===== config.mk =====
export PLATFORM = asap7
export DESIGN_NAME = vram_arbiter
export DESIGN_NICKNAME = d
export VERILOG_FILES = /design/src/rtl/zx_vram_pkg.sv /design/src/rtl/vram_arb_pipe.sv /design/src/rtl/vram_arbiter.sv
export SDC_FILE = /design/constraint.sdc
export NUM_CORES = 1
export LEC_CHECK = 0
export ABC_CLOCK_PERIOD_IN_PS = 300
export BUFFER_PORTS_ARGS = -buffer_cell BUFx2_ASAP7_75t_R
export CAP_MARGIN = 10
export CORE_MARGIN = 2
export CORE_UTILIZATION = 55
export CORNER = TC
export DETAILED_ROUTE_END_ITERATION = 12
export HOLD_SLACK_MARGIN = 15.0
export PLACE_DENSITY = 0.9
export SYNTH_ARGS = -nofsm -noshare
export SYNTH_HDL_FRONTEND = slang
export SYNTH_HIERARCHICAL = 1
export SYNTH_MINIMUM_KEEP_SIZE = 0
export SYNTH_SLANG_ARGS = --single-unit
export TNS_END_PERCENT = 30

===== constraint.sdc =====
# times in ps, capacitances in fF
create_clock -name clk_pix -period 300 [get_ports clk_pix]
set_input_delay 0 -clock clk_pix [delete_from_list [all_inputs] [get_ports clk_pix]]
set_output_delay 0 -clock clk_pix [all_outputs]
set_load 2 [all_outputs]

===== src/rtl/zx_vram_pkg.sv =====
// Shared types and default widths for the ZX screen-RAM arbiter.
package zx_vram_pkg;

  typedef enum logic [1:0] {
    C_IDLE   = 2'd0,
    C_ISSUED = 2'd1,
    C_DONE   = 2'd2
  } cpu_state_t;

  localparam int RAM_AW_DEF = 14;
  localparam int VID_AW_DEF = 13;

  typedef enum {SRC_NONE, SRC_VID, SRC_CPU} src_t;

  function automatic logic [15:0] sat_inc16(input logic [15:0] v);
    if (v == 16'hFFFF) begin
      return v;
    end else begin
      return v + 16'd1;
    end
  endfunction

endpackage


===== src/rtl/vram_arb_pipe.sv =====
// Two-stage owner tag pipeline that steers RAM read data back to video or CPU.
module vram_arb_pipe
  import zx_vram_pkg::*;
(
  input  logic       clk_pix,
  input  logic       nreset,
  input  src_t       grant_src,
  input  logic       grant_we,
  input  logic [7:0] ram_rdata,
  output logic [7:0] vid_data,
  output logic       vid_valid,
  output logic [7:0] cpu_rdata,
  output logic       cpu_ack
);

  src_t grant_src_r;
  src_t tag_src_r;
  logic grant_we_r;
  logic tag_we_r;

  // Carry each grant's owner alongside its RAM access until the data returns.
  always_ff @(posedge clk_pix) begin
    if (!nreset) begin
      grant_src_r <= SRC_NONE;
      grant_we_r  <= 1'b0;
      tag_src_r   <= SRC_NONE;
      tag_we_r    <= 1'b0;
    end else begin
      grant_src_r <= grant_src;
      grant_we_r  <= grant_we;
      tag_src_r   <= grant_src_r;
      tag_we_r    <= grant_we_r;
    end
  end

  // Result stage; a CPU write completes with an ack but leaves cpu_rdata alone.
  always_ff @(posedge clk_pix) begin
    if (!nreset) begin
      vid_data  <= 8'd0;
      vid_valid <= 1'b0;
      cpu_rdata <= 8'd0;
      cpu_ack   <= 1'b0;
    end else begin
      vid_valid <= (tag_src_r == SRC_VID);
      cpu_ack   <= (tag_src_r == SRC_CPU);
      if (tag_src_r == SRC_VID) begin
        vid_data <= ram_rdata;
      end
      if ((tag_src_r == SRC_CPU) && !tag_we_r) begin
        cpu_rdata <= ram_rdata;
      end
    end
  end

endmodule


===== src/rtl/vram_arbiter.sv =====
// Video/CPU arbiter for the single-port screen RAM; video fetches always win.
// Optional CPU wait-cycle counter output: define VRAM_ARB_WAITCNT_EN.
module vram_arbiter
  import zx_vram_pkg::*;
#(
  parameter int RAM_AW = RAM_AW_DEF,
  parameter int VID_AW = VID_AW_DEF
) (
  input  logic              clk_pix,
  input  logic              nreset,
  input  logic              vid_req,
  input  logic [VID_AW-1:0] vid_addr,
  output logic [7:0]        vid_data,
  output logic              vid_valid,
  input  logic              cpu_req,
  input  logic              cpu_we,
  input  logic [RAM_AW-1:0] cpu_addr,
  input  logic [7:0]        cpu_wdata,
  output logic [7:0]        cpu_rdata,
  output logic              cpu_ack,
  output logic              cpu_nwait,
  output logic [RAM_AW-1:0] ram_addr,
  output logic              ram_we,
  output logic [7:0]        ram_wdata,
  input  logic [7:0]        ram_rdata
`ifdef VRAM_ARB_WAITCNT_EN
  ,
  output logic [15:0]       cpu_wait_cycles
`endif
);

  cpu_state_t state_r;
  src_t       grant_src_s;
  logic       grant_we_s;

  // Grant decision for this edge.
  always_comb begin
    grant_src_s = SRC_NONE;
    grant_we_s  = 1'b0;
    if (vid_req) begin
      grant_src_s = SRC_VID;
    end else if (cpu_req && (state_r == C_IDLE)) begin
      grant_src_s = SRC_CPU;
      grant_we_s  = cpu_we;
    end else begin
      grant_src_s = SRC_NONE;
    end
  end

  // RAM port registers, CPU access FSM and the Z80 WAIT line.
  always_ff @(posedge clk_pix) begin
    if (!nreset) begin
      state_r   <= C_IDLE;
      ram_addr  <= '0;
      ram_we    <= 1'b0;
      ram_wdata <= 8'd0;
      cpu_nwait <= 1'b1;
    end else begin
      case (grant_src_s)
        SRC_VID: begin
          ram_addr <= {1'b0, vid_addr};
          ram_we   <= 1'b0;
        end
        SRC_CPU: begin
          ram_addr  <= cpu_addr;
          ram_we    <= cpu_we;
          ram_wdata <= cpu_wdata;
        end
        default: ram_we <= 1'b0;
      endcase

      case (state_r)
        C_IDLE:   state_r <= (grant_src_s == SRC_CPU) ? C_ISSUED : C_IDLE;
        C_ISSUED: state_r <= C_DONE;
        C_DONE:   state_r <= C_IDLE;
        default:  state_r <= C_IDLE;
      endcase

      // The ack edge is the one leaving C_DONE, so WAIT releases together with it.
      cpu_nwait <= !(cpu_req && (state_r != C_DONE));
    end
  end

  vram_arb_pipe u_pipe (
    .clk_pix   (clk_pix),
    .nreset    (nreset),
    .grant_src (grant_src_s),
    .grant_we  (grant_we_s),
    .ram_rdata (ram_rdata),
    .vid_data  (vid_data),
    .vid_valid (vid_valid),
    .cpu_rdata (cpu_rdata),
    .cpu_ack   (cpu_ack)
  );

`ifdef VRAM_ARB_WAITCNT_EN
  logic vid_req_d_r;

  // Count WAIT-asserted clocks since the last frame-start fetch.
  always_ff @(posedge clk_pix) begin
    if (!nreset) begin
      vid_req_d_r     <= 1'b0;
      cpu_wait_cycles <= 16'd0;
    end else begin
      vid_req_d_r <= vid_req;
      if (vid_req && !vid_req_d_r && (vid_addr == '0)) begin
        cpu_wait_cycles <= 16'd0;
      end else if (!cpu_nwait) begin
        cpu_wait_cycles <= sat_inc16(cpu_wait_cycles);
      end else begin
        cpu_wait_cycles <= cpu_wait_cycles;
      end
    end
  end
`endif

endmodule


Yosys cells after proc, flatten, opt, wreduce, memory -nomap -nowiden:

Cells that the tools add are included.
Widths: inputs -> output; s select.

* flip-flop bits (word level): 110
* output and inout port bits: 42
* logic and storage cells: 36
* bits of input ports: 48

* reductions and logical operators: 9
* equality and inequality tests: 7
* bitwise operators: 2
* multiplexer cells: 5

Operators with widths (count)
* $eq 32x2->1 const B: 2
* $eq 32x3->1 const B: 2
* $eq 32x1->1 const B: 1
* $pmux 14 s2: 1
* $mux 2: 2
* $pmux 2 s2: 1
* $logic_and 1x1->1: 3
* $reduce_or 3->1: 1
* $eq 2x1->1 const B: 1
* $logic_not 1->1: 2
* $logic_not 2->1: 1
* $ne 2x2->1 const B: 1
* $not 1->1: 2
* $reduce_and 2->1: 1
* $reduce_bool 2->1: 1
* $mux 1: 1

Longest topological paths before layout:

Gate-level depths: netlist of the first run.

* word-level depth: 7
* gate-level depth with buffers: 5
* gate-level depth less buffers: 4

Modules after synthesis:

Netlist of the first run, hierarchy kept.

Modules (own cells, without submodules)
* vram_arb_pipe: area an instance 42.107 µm², times used 1, cells an instance 302, sequential area each 24.494 µm²
* vram_arbiter: area an instance 18.502 µm², times used 1, cells an instance 145, sequential area each 7.582 µm²

Worst setup path after synthesis of the first run:

OpenSTA, ideal clock, no wires.

* path kind: reg-to-reg
* from: reg u_pipe.tag_src_r[5]
* to: reg u_pipe.cpu_ack
* arrival time: 220.6 ps
* period minus slack after synthesis: 241.0 ps
* data required time: 279.5 ps
* buffers on the path: 1
* library setup time: 20.5 ps
* setup slack: 59.0 ps
* cell stages (with the launch flop): 6
* cells stage by stage: DFFHQNx1 AND4x1 AND4x2 BUFx6f AND3x1 AND4x2

* word-level cells in the longest chain between the ends: 1

RTL lines
* start, declared: line vram_arb_pipe.sv:17 `src_t tag_src_r;`
* start signal, assigned: line vram_arb_pipe.sv:31 `tag_src_r <= grant_src_r;`
* $eq 32x3->1: line vram_arb_pipe.sv:45 `cpu_ack <= (tag_src_r == SRC_CPU);`
* end signal, assigned: line vram_arb_pipe.sv:45
* end, declared: line vram_arb_pipe.sv:13 `output logic cpu_ack`

Every way passes these cells.
A chain may end at the register's enable or synchronous reset.

Worst setup path after layout of the first run:

* from: reg u_pipe.tag_src_r[6]
* to: reg u_pipe.vid_data[6]

* word-level cells in the longest chain between the ends: 1

RTL lines
* $eq 32x2->1: line vram_arb_pipe.sv:46 `if (tag_src_r == SRC_VID) begin`
* end signal, assigned: line vram_arb_pipe.sv:47 `vid_data <= ram_rdata;`
* end, declared: line vram_arb_pipe.sv:10 `output logic [7:0] vid_data,`

Every way passes these cells.

==> results of run 1 <==
## routing by layer
| layer | vias to the layer above | GRT usage, % |
|---|---|---|
| M1 | 1907 | - |
| M2 | 2408 | 14.5 |
| M3 | 403 | 16.2 |
| M4 | 79 | 5.14 |
| M5 | 0 | 2.79 |
| M6 | 0 | 0 |
| M7 | - | 0 |
## through the flow
| step | hold slack, ps | setup slack [ps] |
|---|---|---|
| after floorplan | 3.62 | 59.0 |
| after global placement | 22.7 | 62.3 |
| after detailed placement | 23.0 | 60.1 |
| after CTS | -18.0 | 42.9 |
| after global routing | 14.5 | 34.1 |
| final | 17.9 | 39.3 |
## repair_timing
action,CTS,global route
resized for setup,0,0
hold buffers,127,20
endpoints found under the hold margin,45,13
setup buffers,0,0
## flip-flops by register name (all words and copies together) (netlist names), 2 cells and up
signal              count
u_pipe/cpu_rdata        8
u_pipe/vid_data         8
ram_addr               14
u_pipe/tag_src_r       32
state_r                 2
ram_wdata               8
u_pipe/grant_src_r     32
## worst max-delay path: cells and delay by family, from the launching register on
kind            cells  cell delay (ps)
simple gates        3              147
flops               1               65
buf+inv             1               18
compound gates      1               18
## report_power, final
group | total [uW] | switching, uW | internal (uW)
Sequential | 453 | 6.66 | 447
Clock | 247 | 142 | 105
Combinational | 133 | 61.1 | 71.8
## kinds of logic (layout without fill, tap and decap cells)
group	Yosys count	count (layout)	share of synthesized area, %
other cells	1	30	0.0722
flops	110	110	52.9
simple gates	187	187	29.2
buf+inv	108	336	9.48
compound gates	41	41	8.35
## cell type report
class                   count  area [um^2]
tie cells                  30         1.31
clock buffers              12         1.60
clock inverters             3        0.262
well taps                  76         2.22
repair buffers            238         17.5
flip-flops and latches    110         32.1
multi-input cells         228         22.7
fillers                   396         25.6
inverters                  83         3.65
## how the worst max path moves through the flow
stage	end	startpoint	cells after the start	slack (ps)
detailed placement	u_pipe/cpu_ack$_SDFF_PN0_	u_pipe/tag_src_r[5]$_SDFF_PN0_	4	60
floorplan	u_pipe/cpu_ack$_SDFF_PN0_	u_pipe/tag_src_r[5]$_SDFF_PN0_	5	59
CTS	u_pipe/vid_data[6]$_SDFFE_PN0P_	u_pipe/tag_src_r[4]$_SDFF_PN0_	5	43
global placement	u_pipe/cpu_ack$_SDFF_PN0_	u_pipe/tag_src_r[5]$_SDFF_PN0_	4	62
global route	u_pipe/vid_data[6]$_SDFFE_PN0P_	u_pipe/tag_src_r[4]$_SDFF_PN0_	5	34
finish	u_pipe/vid_data[6]$_SDFFE_PN0P_	u_pipe/tag_src_r[6]$_SDFF_PN0_	5	39
## cells in the mapped netlist
| library cell | n | area, um^2 |
|---|---|---|
| DFFHQNx1 | 110 | 32.1 |
| BUFx2 | 18 | 1.31 |
| AND3x4 | 1 | 0.204 |
| AOI211x1 | 1 | 0.175 |
| OA21x2 | 1 | 0.102 |
| BUFx6f | 3 | 0.437 |
| AND3x2 | 2 | 0.204 |
| OA211x2 | 9 | 1.05 |
| AO21x1 | 7 | 0.612 |
| AND4x1 | 5 | 0.510 |
| NAND2x1 | 8 | 0.700 |
| BUFx3 | 4 | 0.350 |
| INVx1 | 82 | 3.59 |
| INVx2 | 1 | 0.0583 |
| AND2x2 | 120 | 10.5 |
| AOI21x1 | 1 | 0.117 |
| AND3x1 | 16 | 1.40 |
| TIELOx1 | 1 | 0.0437 |
| AND5x1 | 16 | 1.87 |
| AO21x2 | 9 | 0.919 |
| OR5x1 | 11 | 1.28 |
| AND2x4 | 3 | 0.437 |
| AND4x2 | 5 | 0.583 |
| AO221x2 | 13 | 2.08 |
==> flow_summary.ini, run 1 <==
[floorplanning]
die_h_um = 14.5
io_pins = 90
rows = 38
die_w_um = 14.5
core_um2 = 107
dieArea_um2 = 210
initial_utilization_pct = 56.7

[clock_network]
root_buffer = BUFx2
cts_buffer_depth = 2
ctsHtreeMaxLevel = 3
cts_tree = done
cts_buffers = 9
clk_latency_ps = 72
clkTransAtPathRegs_ps = 50
cts.sinks = 110

[cells_and_area]
synthToLayoutAreaGrowth_pct = 34.2
fin_nets = 748
n_antenna_cell = 0
layout_common_cells = BUFx2, AND2x2, DFFHQNx1
layout_commonest_cell = BUFx2
stdcell_area_um2 = 81.3
final_layout_size_suffix_gt1_share_pct = 59.2
post-route-util_pct = 76.0
final_cells = 780

[setup_path]
end_kind = flip-flop
crit_chain = AND4x1, AND4x2, AND5x1, AO21x1, BUFx2
r2r_start = u_pipe/tag_src_r[6]$_SDFF_PN0_
cpPeakStageDelay_ps = 65
crit_required_ps = 360
critical_path_class = reg2reg
start_kind = flip-flop
crit_fanout = 17
regToRegEndpoint = u_pipe/vid_data[6]$_SDFFE_PN0P_
ff2ff_path_depth = 5
critPathSlowestCell = DFFHQNx1
r2r_slack_ps = 39
arrival_ps = 321

[placement]
placed_cell_area_um2 = 68.7
numPortBuffers = 89
dp_cells = 618
gp_congestion = 0.546
hpwl_um = 758

[drt]
routed.top_layer = M5
wl_m4_um = 242
vias = 4797
drtPass1Iterations = 4
drtAntennaViolNets = 0
drc = 0
m2Wirelength_um = 473
totalWireLength_mm = 1.53
wl_per_cell_um = 1.97
drtIter0Drc = 164
routed-wl-m3_um = 735
avgViaCountPerCell = 6.15

[hold_path]
hp-class = in2reg
holdPathStages = 6
min_to = u_pipe/vid_data[7]$_SDFFE_PN0P_
hold_start = ram_rdata[7]

[timing]
rsz0062_at_grt = no
setup_viol_count_final = 0
timing.fmax_mhz = 3840
drv_slew = 0
skew_ps = 7.49
period_share_pct = 86.9
min_period_ps = 261
tightestPinTransition_ps = 145
fin_setup_tns_ps = 0
slew_headroom_pct = 54.6
hold_viol_final = 0

[logic_synthesis]
synthesis.area_um2 = 60.6
synth_cell_types = 24
synthCells = 447
syn_area_per_cell_um2 = 0.136
seq_area_frac_synth_pct = 52.9
ys_ff_latch = 110
yosys_warnings = 33

[power_and_ir_drop]
peakVddDrop_v = 0.00576
powerDensity_nw_per_um2 = 10300
p_total_uw = 833
p_leak_uw = 0.0744

[run]
cap_violations = 0

[global_routing]
grt_pass1_vias = 4534
grt_pass1_wl_mm = 2.18
grt_max_degree = 59
grtUsageTotal_pct = 7.90
grt-ovfl-total = 0

[status]
run_status = finished clean
Power figures use the tool's default switching activity.
==> run 2, diff against run 1 <==
- ABC_AREA: unset -> 1
- GPL_TIMING_DRIVEN: unset -> 0
==> flow_summary.ini, run 2 <==
[setup_path]
r2r_slack_ps = 11
ff2ff_path_depth = 10
critPathLaunch = u_pipe/tag_src_r[9]$_SDFF_PN0_
regToRegEndpoint = u_pipe/cpu_rdata[3]$_SDFFE_PN0P_
path_buf_inv = 3
critical_path_cell_count = 10
endpoint = u_pipe/cpu_rdata[3]$_SDFFE_PN0P_
end_kind = flip-flop
critPathSlowestCell = DFFHQNx1
path_delay_family = simple AND/OR/NAND/NOR gates
critical_path_class = reg2reg
start_kind = flip-flop
crit_top_cell = NOR2x2
cpPeakStageDelay_ps = 73
crit_required_ps = 362
r2r_start = u_pipe/tag_src_r[9]$_SDFF_PN0_
arrival_ps = 351
crit_chain = NAND2x2, NOR2x2, NAND2x2, NOR2x2, NAND3x2, BUFx12f, OAI21x1, BUFx2, NOR2x2, BUFx2
crit_fanout = 10

[floorplanning]
io_pins = 90
dieArea_um2 = 216
die_h_um = 14.7
rows = 38
initial_utilization_pct = 57.8
core_um2 = 109
die_w_um = 14.7

[timing]
timing.fmax_mhz = 3460
hold_viol_final = 0
setup_viol_count_final = 0
rsz0062_at_grt = no
drv_slew = 0
skew_ps = 10.6
slew_headroom_pct = 71.5
tightestPinTransition_ps = 91.2
period_share_pct = 96.2
fin_setup_tns_ps = 0
min_period_ps = 289

[global_routing]
gr-usage-m2_pct = 13.3
grt.busiest_layer = M3
grt_pass1_wl_mm = 2.15
grt_pass1_vias = 4460
use_m4_pct = 2.84
grt-ovfl-total = 0
grt_max_degree = 20
grtUsageTotal_pct = 7.89
use_m3_pct = 19.0

[clock_network]
postCtsResizedCells = 0
cts_buffer_depth = 2
cts_setup_buffers = 0
ctsHtreeMaxLevel = 3
clkTransAtPathRegs_ps = 62
cts_buffers = 9
clk_latency_ps = 76
cts_tree = done
cts.sinks = 110
root_buffer = BUFx2

[cells_and_area]
layout_commonest_cell = BUFx2
top_regs = u_pipe/grant_src_r x32, u_pipe/tag_src_r x32, ram_addr x14
final_layout_size_suffix_gt1_share_pct = 53.6
synthToLayoutAreaGrowth_pct = 43.4
final_cells = 858
n_antenna_cell = 0
fin_nets = 825
layout_common_cells = BUFx2, DFFHQNx1, AND2x2

[drt]
avgViaCountPerCell = 5.93
drtIter0Drc = 85
drtAntennaViolNets = 0
drc = 0
vias = 5085
totalWireLength_mm = 1.78
drtPass1Iterations = 4
wl_per_cell_um = 2.08

[logic_synthesis]
postSynth.asyncResetShare_pct = 0
synth_top_area_share_pct = 51.1
synthTopCellsByArea = DFFHQNx1, AOI21x1, AND2x2, NAND2x1, NOR2x1
synth.most_common_cell = DFFHQNx1
syn_area_per_cell_um2 = 0.144
synth_ff_type = DFFHQNx1
ys_ff_latch = 110
yosys_warnings = 33
yosysTopAreaCell = DFFHQNx1
seq_area_frac_synth_pct = 51.1
synth_common_cells = DFFHQNx1, AND2x2, INVx1, AOI21x1, NAND2x1
synthCells = 435
synthesis.area_um2 = 62.7
synth_cell_types = 24

[power_and_ir_drop]
p_leak_uw = 0.0787
peakVddDrop_v = 0.00479
powerDensity_nw_per_um2 = 9510

[run]
cap_violations = 0

[placement]
numPortBuffers = 89
dp_cells = 629
gp_congestion = 0.547
hpwl_um = 846

[status]
run_status = finished clean

[hold_path]
hp-class = in2reg
run 2: cell count changes after synthesis, sizes merged, moves of 8 or more:
cell | previous run | this run
OR5 | 11 | 0
BUF | 25 | 16
OAI21 | 0 | 16
INV | 83 | 52
NAND2 | 8 | 51
NAND3 | 0 | 9
OA211 | 9 | 0
AND3 | 19 | 3
AND5 | 16 | 0
NOR2 | 0 | 54
AOI21 | 1 | 44
AO221 | 13 | 0
AO21 | 16 | 8
AND2 | 123 | 59
run 2: how the worst min path moves through the flow:
stage            startpoint                              end  slack [ps]  depth (start not counted)
2_1_floorplan       cpu_req             cpu_nwait$_SDFF_PN1_          -4                          1
3_3_place_gp        cpu_req             cpu_nwait$_SDFF_PN1_          17                          2
3_5_place_dp        cpu_req             cpu_nwait$_SDFF_PN1_          17                          2
4_1_cts             cpu_req             cpu_nwait$_SDFF_PN1_         -22                          5
5_1_grt        ram_rdata[5]  u_pipe/vid_data[5]$_SDFFE_PN0P_          15                          7
6_report       ram_rdata[4]  u_pipe/vid_data[4]$_SDFFE_PN0P_          19                          7
run 2: cell type report:
cell class | instances | area (um^2)
tie | 30 | 1.31
buffer | 16 | 1.57
fill | 355 | 18.6
sequential | 110 | 32.1
clock buffer | 10 | 1.09
clock inverter | 6 | 0.627
tap | 76 | 2.22
timing repair buffer | 302 | 22.0
multi-input combinational | 256 | 26.7
inverter | 52 | 2.30
run 2: report_power, final:
part / switching [uW] / internal [uW]
logic: 77.6 / 79.5
registers: 10.4 / 446
clock network: 164 / 78.2
run 2: worst register-to-register path, delay by kind of cell, from the launching register on:
family / cells / stage delay (ps)
AND/OR/NAND/NOR: 6 / 118
flip-flops: 1 / 73
buffers and inverters: 3 / 73
AO/OA/AOI/OAI: 1 / 13
run 2: stage by stage:
step	power [uW]	setup slack (ps)	cell area (um^2)	utilization [%]	hold slack, ps
final	855	11.3	90.0	82.8	18.9
after CTS	815	21.2	84.1	77.4	-22.3
after global routing	870	2.71	90.0	82.8	15.1
after floorplan	548	79.2	64.0	-	-3.92
after detailed placement	576	60.6	72.7	67.0	17.3
after global placement	573	68.1	72.7	67.0	16.6
run 2: logic make-up (layout without fill, tap and decap cells):
group / count (synthesis) / count (layout) / synth area share, %
buffers and inverters: 68 / 386 / 6.18
AND/OR/NAND/NOR: 187 / 187 / 30.2
AO/OA/AOI/OAI: 69 / 69 / 12.4
flip-flops: 110 / 110 / 51.1
other: 1 / 30 / 0.0697
run 2: timing repair:
item | 4_1_cts | 5_1_grt
endpoints found under the hold margin | 47 | 44
endpoints found under the setup margin | 0 | 0
hold buffers | 132 | 81
run 2: metal layers:
metal,wire length [um],vias up
M5,122,2
M6,0,2
M1,-,1992
M7,3,-
M3,1010,359
M2,495,2630
M4,151,100
==> run 3, diff against run 2 <==
- CORE_MARGIN: 2 -> 1
- CORE_UTILIZATION: 55 -> 45
- PLACE_DENSITY: 0.9 -> 0.78
==> flow_summary.ini, run 3 (same netlist as run 2, synthesis figures left out) <==
[drt]
totalWireLength_mm = 1.21
drtIter0Drc = 119
vias = 4413
drtPass1Iterations = 4
wl_per_cell_um = 1.45
avgViaCountPerCell = 5.29
drc = 0
drtAntennaViolNets = 0

[cells_and_area]
top_regs = u_pipe/grant_src_r x32, u_pipe/tag_src_r x32, ram_addr x14
synthToLayoutAreaGrowth_pct = 41.0
layout_commonest_cell = BUFx2
layout_common_cells = BUFx2, DFFHQNx1, AND2x2
final_layout_size_suffix_gt1_share_pct = 51.5
fin_nets = 792
n_antenna_cell = 0
multi_input_area_um2 = 26.7
fill_cells = 576
regArea_um2 = 32.1

[setup_path]
crit_fanout = 10
critical_path_class = reg2reg
regToRegEndpoint = u_pipe/cpu_rdata[1]$_SDFFE_PN0P_
endpoint = u_pipe/cpu_rdata[1]$_SDFFE_PN0P_
ff2ff_path_depth = 10
critPathSlowestCell = DFFHQNx1
path_delay_family = simple AND/OR/NAND/NOR gates
crit_chain = NAND2x1, NOR2x1, NAND2x1, NOR2x1, NAND3x2, BUFx12f, OAI21x1, BUFx2, NOR2x2, BUFx2
cpPeakStageDelay_ps = 66
path_buf_inv = 3
end_kind = flip-flop
r2r_slack_ps = 30
critPathLaunch = u_pipe/tag_src_r[31]$_SDFF_PN0_
crit_required_ps = 355
r2r_start = u_pipe/tag_src_r[31]$_SDFF_PN0_
arrival_ps = 325
start_kind = flip-flop
critical_path_cell_count = 10

[clock_network]
cts_tree = done
holdBufCountCts = 134
postCtsResizedCells = 0
cts_buffer_depth = 2
cts.sinks = 110
ctsHtreeMaxLevel = 3
cts_buffers = 9
clkTransAtPathRegs_ps = 31
root_buffer = BUFx4
clk_latency_ps = 67
cts_setup_buffers = 0

[global_routing]
grt.busiest_layer = M3
grt_pass1_wl_mm = 1.81
grt-ovfl-total = 0
gr-usage-m2_pct = 13.0
grtUsageTotal_pct = 7.28
use_m3_pct = 15.8
grt_pass1_vias = 4197
grt_max_degree = 18
use_m4_pct = 3.65

[placement]
numPortBuffers = 89
place_ws_ps = 64.5
hpwl_um = 725
gp_congestion = 0.531

[timing]
slew_headroom_pct = 72.7
worst_slack_ps = 30.0
min_period_ps = 270
fin_setup_tns_ps = 0
rsz0062_at_grt = no
skew_ps = 5.16
setup_viol_count_final = 0
timing.fmax_mhz = 3700
hold_viol_final = 0
tightestPinTransition_ps = 87.4
period_share_pct = 90.0
whs_ps = 16.2
drv_slew = 0

[floorplanning]
rows = 43
io_pins = 90
initial_utilization_pct = 45.9
dieArea_um2 = 191
die_h_um = 13.8
core_um2 = 137
die_w_um = 13.8

[power_and_ir_drop]
powerDensity_nw_per_um2 = 9990
p_leak_uw = 0.0773
peakVddDrop_v = 0.00518

[run]
cap_violations = 0

[status]
run_status = finished clean

[hold_path]
hp-class = in2reg
[run 3: cell types whose count changed in the layout (fill, tap and decap cells not counted), sizes merged]
cell,change
BUF,-29
INV,-4
[run 3: per-stage QoR]
step                      utilization, %  cells  power (uW)  instance area (um^2)
after CTS                           62.3    789         872                  85.1
after detailed placement            53.4    639         575                  73.0
final                               64.7    835         884                  88.5
after global routing                64.7    835         905                  88.5
after global placement              53.4    639         574                  73.0
after floorplan                        -    464         548                  64.0
[run 3: worst min path at each step]
| stage | from | endpoint | slack [ps] | depth (start not counted) |
|---|---|---|---|---|
| finish | ram_rdata[5] | u_pipe/vid_data[5]$_SDFFE_PN0P_ | 16 | 6 |
| global route | vid_addr[2] | ram_addr[2]$_SDFFE_PN0P_ | 15 | 7 |
| CTS | cpu_req | cpu_nwait$_SDFF_PN1_ | -12 | 5 |
| detailed placement | cpu_req | cpu_nwait$_SDFF_PN1_ | 18 | 2 |
| global placement | cpu_req | cpu_nwait$_SDFF_PN1_ | 16 | 2 |
| floorplan | cpu_req | cpu_nwait$_SDFF_PN1_ | -4 | 1 |
[run 3: power by group]
part | total [uW] | switching (uW) | leakage (uW) | internal [uW]
sequential | 456 | 9.37 | 0.0247 | 446
clock | 286 | 141 | 0.00318 | 145
combinational | 142 | 69.3 | 0.0495 | 73.1
[run 3: cell type report]
| class | count | area share (%) |
|---|---|---|
| clock inverters | 2 | 0.214 |
| well taps | 86 | 2.84 |
| plain buffers | 16 | 1.78 |
| multi-input cells | 256 | 30.2 |
| clock buffers | 14 | 2.42 |
| repair buffers | 269 | 22.2 |
| tie cells | 30 | 1.48 |
| flip-flops and latches | 110 | 36.3 |
| inverters | 52 | 2.60 |
[run 3: worst reg2reg max path, stage delays in order (launching register included)]
cell and delay [ps]:
DFFHQNx1 66, NAND2x1 22, NOR2x1 13, NAND2x1 15, NOR2x1 20, NAND3x2 31
BUFx12f 28, OAI21x1 10, BUFx2 26, NOR2x2 10, BUFx2 17
[run 3: per-layer routing]
layer  share of wire, %  wire, um
M5                  3.3        40
M6                    0         0
M2                   32       389
M4                  9.0       109
M3                   56       671
M7                    0         0
